## src/rtl/mul_pkg.sv

```systemverilog
// Shared constants and types for the radix-4 Booth sequential multiplier.
// Optional unsigned mode is enabled by defining MUL_UNSIGNED_EN.
package mul_pkg;

   localparam int unsigned MUL_WIDTH = 32;

   // One Booth digit per iteration: WIDTH+2 extended bits need WIDTH/2+1 digits.
   function automatic int unsigned niter(input int unsigned w);
      return w / 2 + 1;
   endfunction

   localparam int unsigned NITER = niter(MUL_WIDTH);

   localparam logic [1:0] ST_IDLE = 2'd0;
   localparam logic [1:0] ST_RUN  = 2'd1;
   localparam logic [1:0] ST_DONE = 2'd2;

   typedef struct packed {
      logic neg;
      logic one;
      logic two;
   } booth_sel_t;

   localparam booth_sel_t BOOTH_ZERO = booth_sel_t'(3'b000);
   localparam booth_sel_t BOOTH_POS1 = booth_sel_t'(3'b010);
   localparam booth_sel_t BOOTH_POS2 = booth_sel_t'(3'b001);
   localparam booth_sel_t BOOTH_NEG1 = booth_sel_t'(3'b110);
   localparam booth_sel_t BOOTH_NEG2 = booth_sel_t'(3'b101);

endpackage

```

## src/rtl/booth_mul_seq_enc.sv

```systemverilog
// Radix-4 Booth recoder: 3-bit multiplier window to {neg, one, two} selects.
module booth_r4_enc
   import mul_pkg::*;
(
   input  logic [2:0] win_i,
   output booth_sel_t sel_o_c
);

   always_comb begin
      sel_o_c = BOOTH_ZERO;
      case (win_i)
         3'b001, 3'b010: sel_o_c = BOOTH_POS1;
         3'b011:         sel_o_c = BOOTH_POS2;
         3'b100:         sel_o_c = BOOTH_NEG2;
         3'b101, 3'b110: sel_o_c = BOOTH_NEG1;
         default:        sel_o_c = BOOTH_ZERO;
      endcase
   end

endmodule

```

## src/rtl/booth_mul_seq.sv

```systemverilog
// Sequential signed WIDTHxWIDTH multiplier, one radix-4 Booth digit per clock.
// Define MUL_UNSIGNED_EN to add the is_unsigned operand-mode input.
module booth_mul_seq
   import mul_pkg::*;
#(
   parameter int unsigned WIDTH = MUL_WIDTH
)
(
   input  logic             clk,
   input  logic             reset,
   input  logic             start,
   input  logic [WIDTH-1:0] a,
   input  logic [WIDTH-1:0] b,
`ifdef MUL_UNSIGNED_EN
   input  logic             is_unsigned,
`endif
   output logic             busy,
   output logic             done,
   output logic [WIDTH-1:0] product_hi,
   output logic [WIDTH-1:0] product_lo
);

   localparam int unsigned XW    = WIDTH + 2;
   localparam int unsigned MW    = WIDTH + 3;
   localparam int unsigned AW    = 2 * WIDTH + 4;
   localparam int unsigned PW    = 2 * WIDTH;
   localparam int unsigned NIT   = niter(WIDTH);
   localparam int unsigned CW    = $clog2(NIT + 1);

   logic [1:0]    state_q, state_d;
   logic [CW-1:0] cnt_q, cnt_d;
   logic [AW-1:0] acc_q, acc_d;
   logic [AW-1:0] mcand_q, mcand_d;
   logic [MW-1:0] mplr_q, mplr_d;
   logic [PW-1:0] prod_q, prod_d;
   logic          busy_q, busy_d;
   logic          done_q, done_d;

   logic          sgn_c;
   logic [XW-1:0] a_ext_c, b_ext_c;
   booth_sel_t    sel_c;
   logic [AW-1:0] pp_mag_c, pp_c, acc_sum_c;

`ifdef MUL_UNSIGNED_EN
   assign sgn_c = ~is_unsigned;
`else
   assign sgn_c = 1'b1;
`endif

   // Operand extension: sign bit replicated only in signed mode.
   assign a_ext_c = {{2{a[WIDTH-1] & sgn_c}}, a};
   assign b_ext_c = {{2{b[WIDTH-1] & sgn_c}}, b};

   booth_r4_enc u_enc (
      .win_i   (mplr_q[2:0]),
      .sel_o_c (sel_c)
   );

   // Partial product from the recoded digit; the multiplicand is pre-weighted.
   always_comb begin
      pp_mag_c = '0;
      if (sel_c.two) begin
         pp_mag_c = {mcand_q[AW-2:0], 1'b0};
      end else if (sel_c.one) begin
         pp_mag_c = mcand_q;
      end
      pp_c      = sel_c.neg ? (~pp_mag_c + AW'(1)) : pp_mag_c;
      acc_sum_c = acc_q + pp_c;
   end

   always_comb begin
      state_d = state_q;
      cnt_d   = cnt_q;
      acc_d   = acc_q;
      mcand_d = mcand_q;
      mplr_d  = mplr_q;
      prod_d  = prod_q;
      busy_d  = busy_q;
      done_d  = 1'b0;

      case (state_q)
         ST_RUN: begin
            acc_d   = acc_sum_c;
            mcand_d = {mcand_q[AW-3:0], 2'b00};
            mplr_d  = {{2{mplr_q[MW-1]}}, mplr_q[MW-1:2]};
            cnt_d   = cnt_q + CW'(1);
            if (cnt_q == CW'(NIT - 1)) begin
               state_d = ST_DONE;
               busy_d  = 1'b0;
               done_d  = 1'b1;
               prod_d  = acc_sum_c[PW-1:0];
            end
         end
         default: begin
            // IDLE and DONE both accept a new request, giving back-to-back issue.
            if (start) begin
               state_d = ST_RUN;
               busy_d  = 1'b1;
               cnt_d   = '0;
               acc_d   = '0;
               mcand_d = {{(AW - XW){a_ext_c[XW-1]}}, a_ext_c};
               mplr_d  = {b_ext_c, 1'b0};
            end else begin
               state_d = ST_IDLE;
               busy_d  = 1'b0;
            end
         end
      endcase
   end

   always_ff @(posedge clk or posedge reset) begin
      if (reset) begin
         state_q <= ST_IDLE;
         cnt_q   <= '0;
         acc_q   <= '0;
         mcand_q <= '0;
         mplr_q  <= '0;
         prod_q  <= '0;
         busy_q  <= 1'b0;
         done_q  <= 1'b0;
      end else begin
         state_q <= state_d;
         cnt_q   <= cnt_d;
         acc_q   <= acc_d;
         mcand_q <= mcand_d;
         mplr_q  <= mplr_d;
         prod_q  <= prod_d;
         busy_q  <= busy_d;
         done_q  <= done_d;
      end
   end

   assign busy       = busy_q;
   assign done       = done_q;
   assign product_hi = prod_q[PW-1:WIDTH];
   assign product_lo = prod_q[WIDTH-1:0];

endmodule

```

## config.mk

```make
export PLATFORM = asap7
export DESIGN_NAME = booth_mul_seq
export DESIGN_NICKNAME = d
export VERILOG_FILES = /design/src/rtl/mul_pkg.sv /design/src/rtl/booth_mul_seq_enc.sv /design/src/rtl/booth_mul_seq.sv
export SDC_FILE = /design/constraint.sdc
export NUM_CORES = 1
export LEC_CHECK = 0
export BUFFER_PORTS_ARGS = -buffer_cell BUFx2_ASAP7_75t_R
export CELL_PAD_IN_SITES_DETAIL_PLACEMENT = 0
export CELL_PAD_IN_SITES_GLOBAL_PLACEMENT = 2
export CORE_MARGIN = 2
export CORE_UTILIZATION = 46
export CORNER = TC
export CTS_CLUSTER_DIAMETER = 30
export DETAILED_ROUTE_END_ITERATION = 12
export PLACE_DENSITY_LB_ADDON = 0.15
export REMOVE_ABC_BUFFERS = 1
export SETUP_SLACK_MARGIN = 2.0
export SYNTH_ARGS = -nofsm -noshare
export SYNTH_HDL_FRONTEND = slang
export SYNTH_SLANG_ARGS = --single-unit
export TNS_END_PERCENT = 50
```

## constraint.sdc

```tcl
# times in ps, capacitances in fF
create_clock -name clk -period 1460 [get_ports clk]
set_input_delay 73 -clock clk [delete_from_list [all_inputs] [get_ports clk]]
set_output_delay 73 -clock clk [all_outputs]
set_load 1 [all_outputs]
```

==> results of run 1 <==
## worst max-delay path: stages, from the launching register on
cell	delay (ps)
DFFASRHQNx1	66
BUFx6f	57
INVx3	105
OA211x2	93
OA31x2	37
OR4x1	71
OR5x1	128
OA211x2	63
OR3x1	42
XNOR2x2	44
OR4x1	65
OA21x2	40
AND3x1	18
AO32x1	31
OR5x1	56
NAND2x1	15
OA21x2	26
## sequential cells by signal, summed over array words and instances (netlist names)
name and cells:
acc_q 64, mcand_q 64, prod_q 64, mplr_q 34
cnt_q 5, state_q 2, done 1
## cell families after synthesis
group | Yosys count
AO/OA/AOI/OAI | 1100
AND/OR/NAND/NOR | 1057
buffers and inverters | 465
flip-flops | 234
XOR/XNOR | 156
adder cells (fa/ha/maj) | 39
other | 1
## path summary, 6_finish.rpt
kind / slack (ps) / to / cells past startpoint / startpoint
worst max register to register: 414 / prod_q[49]$_DFFE_PP0P_ / 16 / mplr_q[0]$_DFFE_PP0P_
worst min register to register: 50 / mplr_q[22]$_DFFE_PP0P_ / 1 / mplr_q[24]$_DFFE_PP0P_
min in group clk: 12 / mcand_q[1]$_DFFE_PP0P_ / 2 / a[1]
max in group asynchronous: 1274 / mplr_q[3]$_DFFE_PP0P_ / 4 / reset
worst min-delay path: 9 / prod_q[13]$_DFFE_PP0P_ / 3 / reset
worst max-delay path: 414 / prod_q[49]$_DFFE_PP0P_ / 16 / mplr_q[0]$_DFFE_PP0P_
## metrics by stage
step           util, %  hold WS [ps]  cell area (um^2)  TNS, ps  setup WS, ps
3_3_place_gp      47.7          56.7               401        0           435
6_report          48.6          8.94               409        0           414
4_1_cts           48.6          2.88               408        0           434
3_5_place_dp      47.7          56.9               401        0           438
5_1_grt           48.6          2.33               409        0           395
2_1_floorplan        -          55.1               381    -3801          -108
## layer usage
metal | GRT usage (%) | vias up | share of wire, %
M3 | 21.8 | 2243 | 45
M7 | 0 | - | 0
M4 | 3.31 | 155 | 11
M6 | 0 | 0 | 0
M5 | 1.38 | 4 | 1.5
M1 | - | 11300 | -
M2 | 30.5 | 18400 | 42
## synth_stat cells, drive strengths merged
library cell  count  area, um^2
AND2            148        13.0
AND3            109        9.54
AND4             57        5.82
AND5             27        3.15
AO21            153        13.4
AO211            46        10.7
AO22             15        1.97
AO221            25        3.65
AO31             34        7.93
AO32             24        2.80
AOI21           126        14.7
AOI211           32        5.60
AOI22            21        3.06
AOI221            6        1.22
BUF             264        20.2
DFFASRHQN       234        88.7
FA                1       0.204
INV             201        8.85
MAJ              38        4.99
NAND2           225        19.7
NAND3            15        2.41
NOR2             78        6.82
NOR3             28        4.49
OA21            224        22.9
OA211           199        23.2
OA22             18        2.62
OA221             6        1.40
OA31             67        14.7
OA33              2       0.292
OAI21            56        6.53
OAI22            46        6.71
OR2              87        7.61
OR3             159        13.9
OR4              76        7.77
OR5              48        5.60
TIEHI             1      0.0437
XNOR2           127        20.4
XOR2             29        4.65
## timing repair
action / 4_1_cts / 5_1_grt
setup endpoints to repair: 0 / 0
gates resized for setup: 0 / 0
hold buffers: 1 / 0
hold endpoints to repair: 8 / 0
## final cells by class
| class | count | area, um^2 |
|---|---|---|
| flip-flops and latches | 234 | 88.7 |
| multi-input cells | 2352 | 273 |
| clock inverters | 3 | 0.744 |
| repair buffers | 156 | 12.6 |
| clock buffers | 25 | 6.33 |
| fillers | 4499 | 432 |
| inverters | 201 | 8.91 |
| tie cells | 234 | 10.2 |
| well taps | 268 | 7.81 |
==> flow_summary.yaml, run 1 <==
grt:
  grt_pass1_wl_um: 16500
  grt_max_degree: 108
  grt_util_all_layers_pct: 11.7
  grt_overflow: 0
  first_global_vias: 27100
logic_synthesis:
  netlist_area_um2: 391
  ys_warn_count: 1
  netlist_instances: 3052
  ys_ff_latch: 234
  yosys.area_share.simple_pct: 25.5
  synth-xor-area-share_pct: 6.41
  synth_compound_area_share_pct: 36.6
  synth_fa_ha_area_share_pct: 1.33
  synth_comb_area_leader: "compound AO/OA/AOI/OAI gates"
  yosysUniqueCellTypes: 47
  avgSynthCellArea_um2: 0.128
  yosysSeqAreaShare_pct: 22.7
placement:
  portBuffers: 132
  dp_cells: 3443
  place.gp.congestion: 0.612
  dp_hpwl_um: 8490
drt:
  wl_per_cell_um: 3.26
  m4_length_um: 1270
  wl_um: 11300
  wl_m2_um: 4790
  drc: 0
  ant_nets: 0
  drt-initial-drc-count: 918
  vias: 32100
  wl_m3_um: 5100
  drtPass1Iterations: 4
  via_per_inst: 9.23
timing:
  final_max_slew_viol_count: 0
  fmax_mhz: 956
  rsz0062_at_grt: "false"
  slew_headroom_pct: 9.04
  hold_violations: 0
  period_minus_slack_ps: 1046
  setup_viol: 0
  finalCritPeriodShare_pct: 71.6
  fin_skew_ps: 8.29
  worst_slew_pin_slew_ps: 291
setup_path:
  crit_arrival_ps: 1114
  crit_required_ps: 1528
  critPathKind: "flop to flop"
  setup.worst_path.start_class: "flop"
  endpoint_kind: "flop"
  crit_fanout: 86
cts:
  h-tree-depth: 1
  ctsLongestPathBuffers: 3
  cts_buffers: 16
  cts_sinks: 234
  cts_root_buffer: "BUFx8"
  clk_pin_slew_ps: 17
  cts_post_setup_buffers_inserted: 0
  cts_tree: "built"
  worstSkewPairLatency_ps: 90
layout:
  syn_to_final_growth_pct: 4.49
  antenna_cells: 0
  layout.nets: 3263
  final_cell_mix: "DFFASRHQNx1, TIEHIx1, NAND2x1"
  finalNonFillerCells: 3473
  drive_gt1_share_pct: 37.8
die:
  ios: 133
  fp.dieH_um: 33.2
  core_area_um2: 841
  die_width_um: 33.2
  start_util_pct: 46.5
  die_area_um2: 1100
  fp-row-count: 107
outcome:
  status: "finished, final reports clean"
run:
  cap_viol_max_count: 0
min_path:
  hold_class: "input pin to async pin"
Power of run 1 is left out: the tool's default activity adds up to more than one toggle a clock period on the data nets, which glitch-free logic cannot reach.
==> inputs of run 2 (changes only) <==
--- a/config.mk
+++ b/config.mk
@@ -9,7 +9,7 @@
 export CELL_PAD_IN_SITES_DETAIL_PLACEMENT = 0
 export CELL_PAD_IN_SITES_GLOBAL_PLACEMENT = 2
 export CORE_MARGIN = 2
-export CORE_UTILIZATION = 46
+export CORE_UTILIZATION = 38
 export CORNER = TC
 export CTS_CLUSTER_DIAMETER = 30
 export DETAILED_ROUTE_END_ITERATION = 12
==> constraint.sdc (replaced) <==
# times in ps, capacitances in fF
create_clock -name clk -period 900 [get_ports clk]
set_input_delay 45 -clock clk [delete_from_list [all_inputs] [get_ports clk]]
set_output_delay 45 -clock clk [all_outputs]
set_load 1 [all_outputs]
==> run 2 against run 1 <==
Net effect:
- clock-buffer cell count is 4 lower
- fmax is 18% higher
- largest cell class unchanged
- sequential share of layout area is 0.58 points lower
- global-route usage is 1.2 points lower
- first-iteration DRC count is 12% lower
- flip-flop and latch count stayed put
- non-clock buffer count is 134 higher
- clock skew is 2.3 ps higher
- via count is 0.62% higher
- hold slack worse by 1.2 ps
- critical endpoint is now acc_q[54]$_DFFE_PP0P_
- register-to-register slack worse by 400 ps
==> flow_summary.yaml, run 2 (same netlist as run 1, synthesis figures left out) <==
setup_path:
  crit_arrival_ps: 953
  crit_required_ps: 966
  cp.buffers_inverters: 2
  critPathKind: "flop to flop"
  endpoint_kind: "flop"
  cp_slowest_cell: "DFFASRHQNx1"
  crit_chain: "BUFx10 > OR3x1 > AO22x1 > AND4x1 > AND3x1 > BUFx3 > AND5x1 > OR5x1 > OR5x1 > OR4x1 > AO21x1 > OA211x2 > OA21x2 > OA21x2 > XNOR2x2 > OAI22x1"
  cp_top_family: "simple AND/OR/NAND/NOR gates"
  cpPeakStageDelay_ps: 86
  setup.worst_path.start_class: "flop"
  crit_fanout: 120
  r2r_slack_ps: 13
timing:
  rsz0062_at_grt: "false"
  slew_headroom_pct: 4.95
  worst_slew_pin_slew_ps: 304
  period_minus_slack_ps: 887
  fin_setup_tns_ps: 0
  fmax_mhz: 1130
  final_max_slew_viol_count: 0
  timing.hold.ws_ps: 7.70
  finalCritPeriodShare_pct: 98.6
  fin_skew_ps: 10.6
  hold_violations: 0
  setup_viol: 0
cts:
  worstSkewPairLatency_ps: 95
  cts_root_buffer: "BUFx8"
  cts_sinks: 234
  ctsLongestPathBuffers: 3
  cts_post_setup_buffers_inserted: 0
  cts_buffers: 17
  cts_tree: "built"
  h-tree-depth: 1
  clk_pin_slew_ps: 17
layout:
  final_cell_mix: "BUFx2, DFFASRHQNx1, TIEHIx1"
  syn_to_final_growth_pct: 7.34
  drive_gt1_share_pct: 40.3
  final_util_pct: 41.2
  reg_top3: "acc_q (64), mcand_q (64), prod_q (64)"
  antenna_cells: 0
  layout.nets: 3398
  fill_cells: 5110
  finalInstanceArea_um2: 420
  mostFrequentLayoutCell: "BUFx2"
die:
  core_area_um2: 1020
  die_area_um2: 1300
  die_width_um: 36.1
  ios: 133
  fp-row-count: 118
  fp.dieH_um: 36.1
  start_util_pct: 38.3
placement:
  dp_hpwl_um: 9140
  place_area_um2: 405
  place.gp.congestion: 0.609
  portBuffers: 132
drt:
  drt-initial-drc-count: 805
  ant_nets: 0
  wl_per_cell_um: 3.32
  drc: 0
  via_per_inst: 8.87
  drtPass1Iterations: 6
  vias: 32300
  wl_um: 12100
grt:
  first_global_vias: 27500
  grt_util_all_layers_pct: 10.5
  grt_pass1_wl_um: 17300
  grt_max_degree: 124
  grt_overflow: 0
min_path:
  hold_class: "input pin to flop"
run:
  cap_viol_max_count: 0
outcome:
  status: "finished, final reports clean"
run 2: cell count changes in the layout (fill, tap and decap cells not counted), sizes merged:
cell and delta:
INV +6, BUF +130
run 2: worst paths after layout:
kind                                                 to                   start  depth (start not counted)
worst max-delay path              acc_q[54]$_DFFE_PP0P_   mplr_q[1]$_DFFE_PP0P_                         16
worst min-delay path             mplr_q[34]$_DFFE_PP0P_                   b[31]                          3
worst max register to register    acc_q[54]$_DFFE_PP0P_   mplr_q[1]$_DFFE_PP0P_                         16
worst min register to register   mplr_q[19]$_DFFE_PP0P_  mplr_q[21]$_DFFE_PP0P_                          1
max in group asynchronous       mcand_q[51]$_DFFE_PP0P_                   reset                          5
min in group asynchronous                done$_DFF_PP0_                   reset                          4
run 2: timing repair:
| item | CTS | global route |
|---|---|---|
| resized for setup | 0 | 0 |
| hold endpoints to repair | 115 | 0 |
| hold buffers | 104 | 0 |
run 2: tightest hold or removal path, stage by stage:
cell and delay, ps:
BUFx2 15, BUFx2 25, OA21x2 27
run 2: area by class of cell:
type	instances	area [um^2]	share of cell area, %
multi-input cells	2352	273	65.1
flip-flops and latches	234	88.7	21.1
repair buffers	290	22.8	5.42
tie cells	234	10.2	2.44
inverters	201	8.91	2.12
well taps	296	8.63	2.06
clock buffers	21	5.77	1.37
clock inverters	9	1.47	0.351
run 2: through the flow:
step	std cells	worst slack (ps)
2_1_floorplan	3021	-668
3_3_place_gp	3503	69.5
3_5_place_dp	3503	67.4
4_1_cts	3637	62.3
5_1_grt	3637	15.3
6_report	3637	12.9
run 2: metal layers:
layer	vias up	routed length, um	part of all wire (%)	GRT usage (%)
M4	125	1220	10	3.35
M7	-	0	0	0
M6	0	0	0	0
M1	11600	-	-	-
M5	0	171	1.4	1.15
M2	18700	5180	43	26.6
M3	1836	5510	46	20.1
Power of run 2 is left out for the same reason.
==> inputs of run 3 (changes only) <==
--- a/config.mk
+++ b/config.mk
@@ -9,14 +9,17 @@
 export CELL_PAD_IN_SITES_DETAIL_PLACEMENT = 0
 export CELL_PAD_IN_SITES_GLOBAL_PLACEMENT = 2
 export CORE_MARGIN = 2
-export CORE_UTILIZATION = 38
+export CORE_UTILIZATION = 42
 export CORNER = TC
 export CTS_CLUSTER_DIAMETER = 30
 export DETAILED_ROUTE_END_ITERATION = 12
+export GPL_TIMING_DRIVEN = 1
 export PLACE_DENSITY_LB_ADDON = 0.15
 export REMOVE_ABC_BUFFERS = 1
 export SETUP_SLACK_MARGIN = 2.0
 export SYNTH_ARGS = -nofsm -noshare
 export SYNTH_HDL_FRONTEND = slang
+export SYNTH_HIERARCHICAL = 1
+export SYNTH_MINIMUM_KEEP_SIZE = 0
 export SYNTH_SLANG_ARGS = --single-unit
 export TNS_END_PERCENT = 50
==> constraint.sdc (replaced) <==
# times in ps, capacitances in fF
create_clock -name clk -period 955 [get_ports clk]
set_input_delay 47.75 -clock clk [delete_from_list [all_inputs] [get_ports clk]]
set_output_delay 47.75 -clock clk [all_outputs]
set_load 1 [all_outputs]
==> run 3 against run 2 <==
Net effect:
- cell area shrank 12%
- worst setup slack better by 60 ps
- fmax grew 0.59%
- cell count down 12%
- global-route usage decreased by 0.38 points
- synthesized area fell by 13%
- sequential share of layout area rose by 3.0 points
- register-to-register slack improved by 60 ps
- non-clock buffer count fell by 65
- critical path depth rose by 5
- clock skew up 1.4 ps
- critical path type unchanged
- critical endpoint is now acc_q[55]$_DFFE_PP0P_
- highest routed layer is now M7
==> flow_summary.yaml, run 3 <==
timing:
  setup_viol: 0
  hold_violations: 0
  period_minus_slack_ps: 882
  final_max_slew_viol_count: 0
  slew_headroom_pct: 1.27
  rsz0062_at_grt: "false"
  fin_skew_ps: 12.0
  worst_slew_pin_slew_ps: 316
  finalCritPeriodShare_pct: 92.3
  fmax_mhz: 1130
placement:
  dp_hpwl_um: 6980
  place.gp.congestion: 0.636
  portBuffers: 132
  place_area_um2: 356
cts:
  ctsLongestPathBuffers: 3
  cts_sinks: 234
  hold_buffers: 67
  cts_tree: "built"
  cts_buffers: 16
  worstSkewPairLatency_ps: 93
  h-tree-depth: 1
  cts_post_setup_buffers_inserted: 0
  cts_root_buffer: "BUFx8"
  post_cts_resized: 0
  clk_pin_slew_ps: 20
grt:
  grt_util_all_layers_pct: 10.1
  grt_max_degree: 126
  grt_overflow: 0
  grt_pass1_wl_um: 13700
  first_global_vias: 23600
die:
  die_width_um: 32.5
  die_area_um2: 1050
  fp.dieH_um: 32.5
  fp-row-count: 104
  start_util_pct: 42.7
  ios: 133
  core_area_um2: 796
logic_synthesis:
  yosysMostFrequentCell: "DFFASRHQNx1"
  netlist_instances: 2659
  ys_warn_count: 33
  yosysTopAreaCell: "DFFASRHQNx1"
  synth.area.top_cells: "DFFASRHQNx1, AO21x1, XNOR2x2"
  synth_top_area_share_pct: 26.1
  ys_ff_latch: 234
  ys_async_sr_fraction_pct: 100
  synth_commonest_cells: "DFFASRHQNx1, AO21x1, NAND2x1"
  ys.flop_type: "DFFASRHQNx1"
  avgSynthCellArea_um2: 0.128
  netlist_area_um2: 340
  yosysSeqAreaShare_pct: 26.1
  yosysUniqueCellTypes: 51
drt:
  vias: 26900
  wl_m3_um: 4590
  wl_um: 9200
  drt-initial-drc-count: 701
  via_per_inst: 8.37
  drc: 0
  ant_nets: 0
  wl_m2_um: 3770
  drtPass1Iterations: 4
  m4_length_um: 639
  wl_per_cell_um: 2.86
setup_path:
  crit_arrival_ps: 942
  endpoint_kind: "flop"
  crit_fanout: 64
  r2r-start: "mplr_q[2]$_DFFE_PP0P_"
  crit_required_ps: 1015
  r2r_end: "acc_q[55]$_DFFE_PP0P_"
  r2r_cells: 21
  setup.worst_path.start_class: "flop"
  critPathKind: "flop to flop"
  r2r_slack_ps: 73
run:
  cap_viol_max_count: 0
layout:
  syn_to_final_growth_pct: 8.28
  multiInputGateArea_um2: 229
  seq_area_um2: 88.7
  finalInstanceArea_um2: 368
  final_util_pct: 46.2
  antenna_cells: 0
  fill_cells: 4297
  reg_top3: "acc_q (64), mcand_q (64), prod_q (64)"
  layout.nets: 3015
  drive_gt1_share_pct: 35.4
  final_cell_mix: "DFFASRHQNx1, TIEHIx1, AO21x1"
min_path:
  hold_class: "input pin to async pin"
outcome:
  status: "finished, final reports clean"
## run 3: cell count changes after synthesis, moves of 39 or more
cell     delta
NAND2x1    -39
OA211x2    -64
BUFx2      -76
AO21x1     +59
OA31x2     -41
OAI21x1    +47
OA21x2     -87
## run 3: critical path, cell delays in order (launching register included)
cell and delay (ps):
DFFASRHQNx1 69, INVx1 27, INVx2 9, OR3x1 32, OAI21x1 19, BUFx10 47
BUFx6f 38, AND2x2 42, AO21x1 23, AOI21x1 19, OR5x1 56, OR5x1 69
OA21x2 34, XNOR2x1 20, XNOR2x2 51, OR4x1 46, OR5x1 49, AO21x2 35
NAND3x2 26, AO21x1 26, XNOR2x2 38, OAI22x1 15
## run 3: kinds of logic after synthesis
family / synth area share [%]
other: 0.0129
XOR/XNOR: 7.56
flip-flops: 26.1
AO/OA/AOI/OAI: 32.3
buffers and inverters: 6.53
adder cells (fa/ha/maj): 1.68
AND/OR/NAND/NOR: 25.8
## run 3: worst max-delay path by stage
stage,startpoint,endpoint,slack [ps],depth (start not counted)
2_1_floorplan,mplr_q[0]$_DFFE_PP0P_,acc_q[55]$_DFFE_PP0P_,-559,18
3_3_place_gp,mplr_q[2]$_DFFE_PP0P_,prod_q[55]$_DFFE_PP0P_,116,21
3_5_place_dp,mplr_q[2]$_DFFE_PP0P_,prod_q[55]$_DFFE_PP0P_,109,21
4_1_cts,mplr_q[2]$_DFFE_PP0P_,acc_q[55]$_DFFE_PP0P_,95,21
5_1_grt,mplr_q[2]$_DFFE_PP0P_,acc_q[48]$_DFFE_PP0P_,57,21
6_report,mplr_q[2]$_DFFE_PP0P_,acc_q[55]$_DFFE_PP0P_,73,21
## run 3: per-layer routing
layer	GRT usage, %	part of all wire, %	vias to the layer above
M6	0	0.011	2
M7	0.0159	0.011	-
M3	21.4	50	1349
M1	-	-	9914
M5	1.37	2.2	4
M2	24.4	41	15500
M4	1.73	6.9	124
## run 3: area by class of cell
cell class	count	share of cell area, %
Timing Repair Buffer	225	4.89
Inverter	179	2.16
Clock buffer	19	1.43
Tie cell	234	2.78
Clock inverter	7	0.368
Multi-Input combinational cell	2057	62.2
Sequential cell	234	24.1
Tap cell	261	2.07
## run 3: stage by stage
stage | instances | setup TNS [ps] | setup WS [ps] | hold slack [ps]
after floorplan | 2704 | -53302 | -559 | 55.1
after global placement | 3122 | 0 | 116 | 57.5
after detailed placement | 3122 | 0 | 109 | 57.3
after CTS | 3215 | 0 | 95.5 | 3.59
after global routing | 3216 | 0 | 56.5 | 3.57
final | 3216 | 0 | 73.1 | 3.19
Power of run 3 is left out for the same reason.
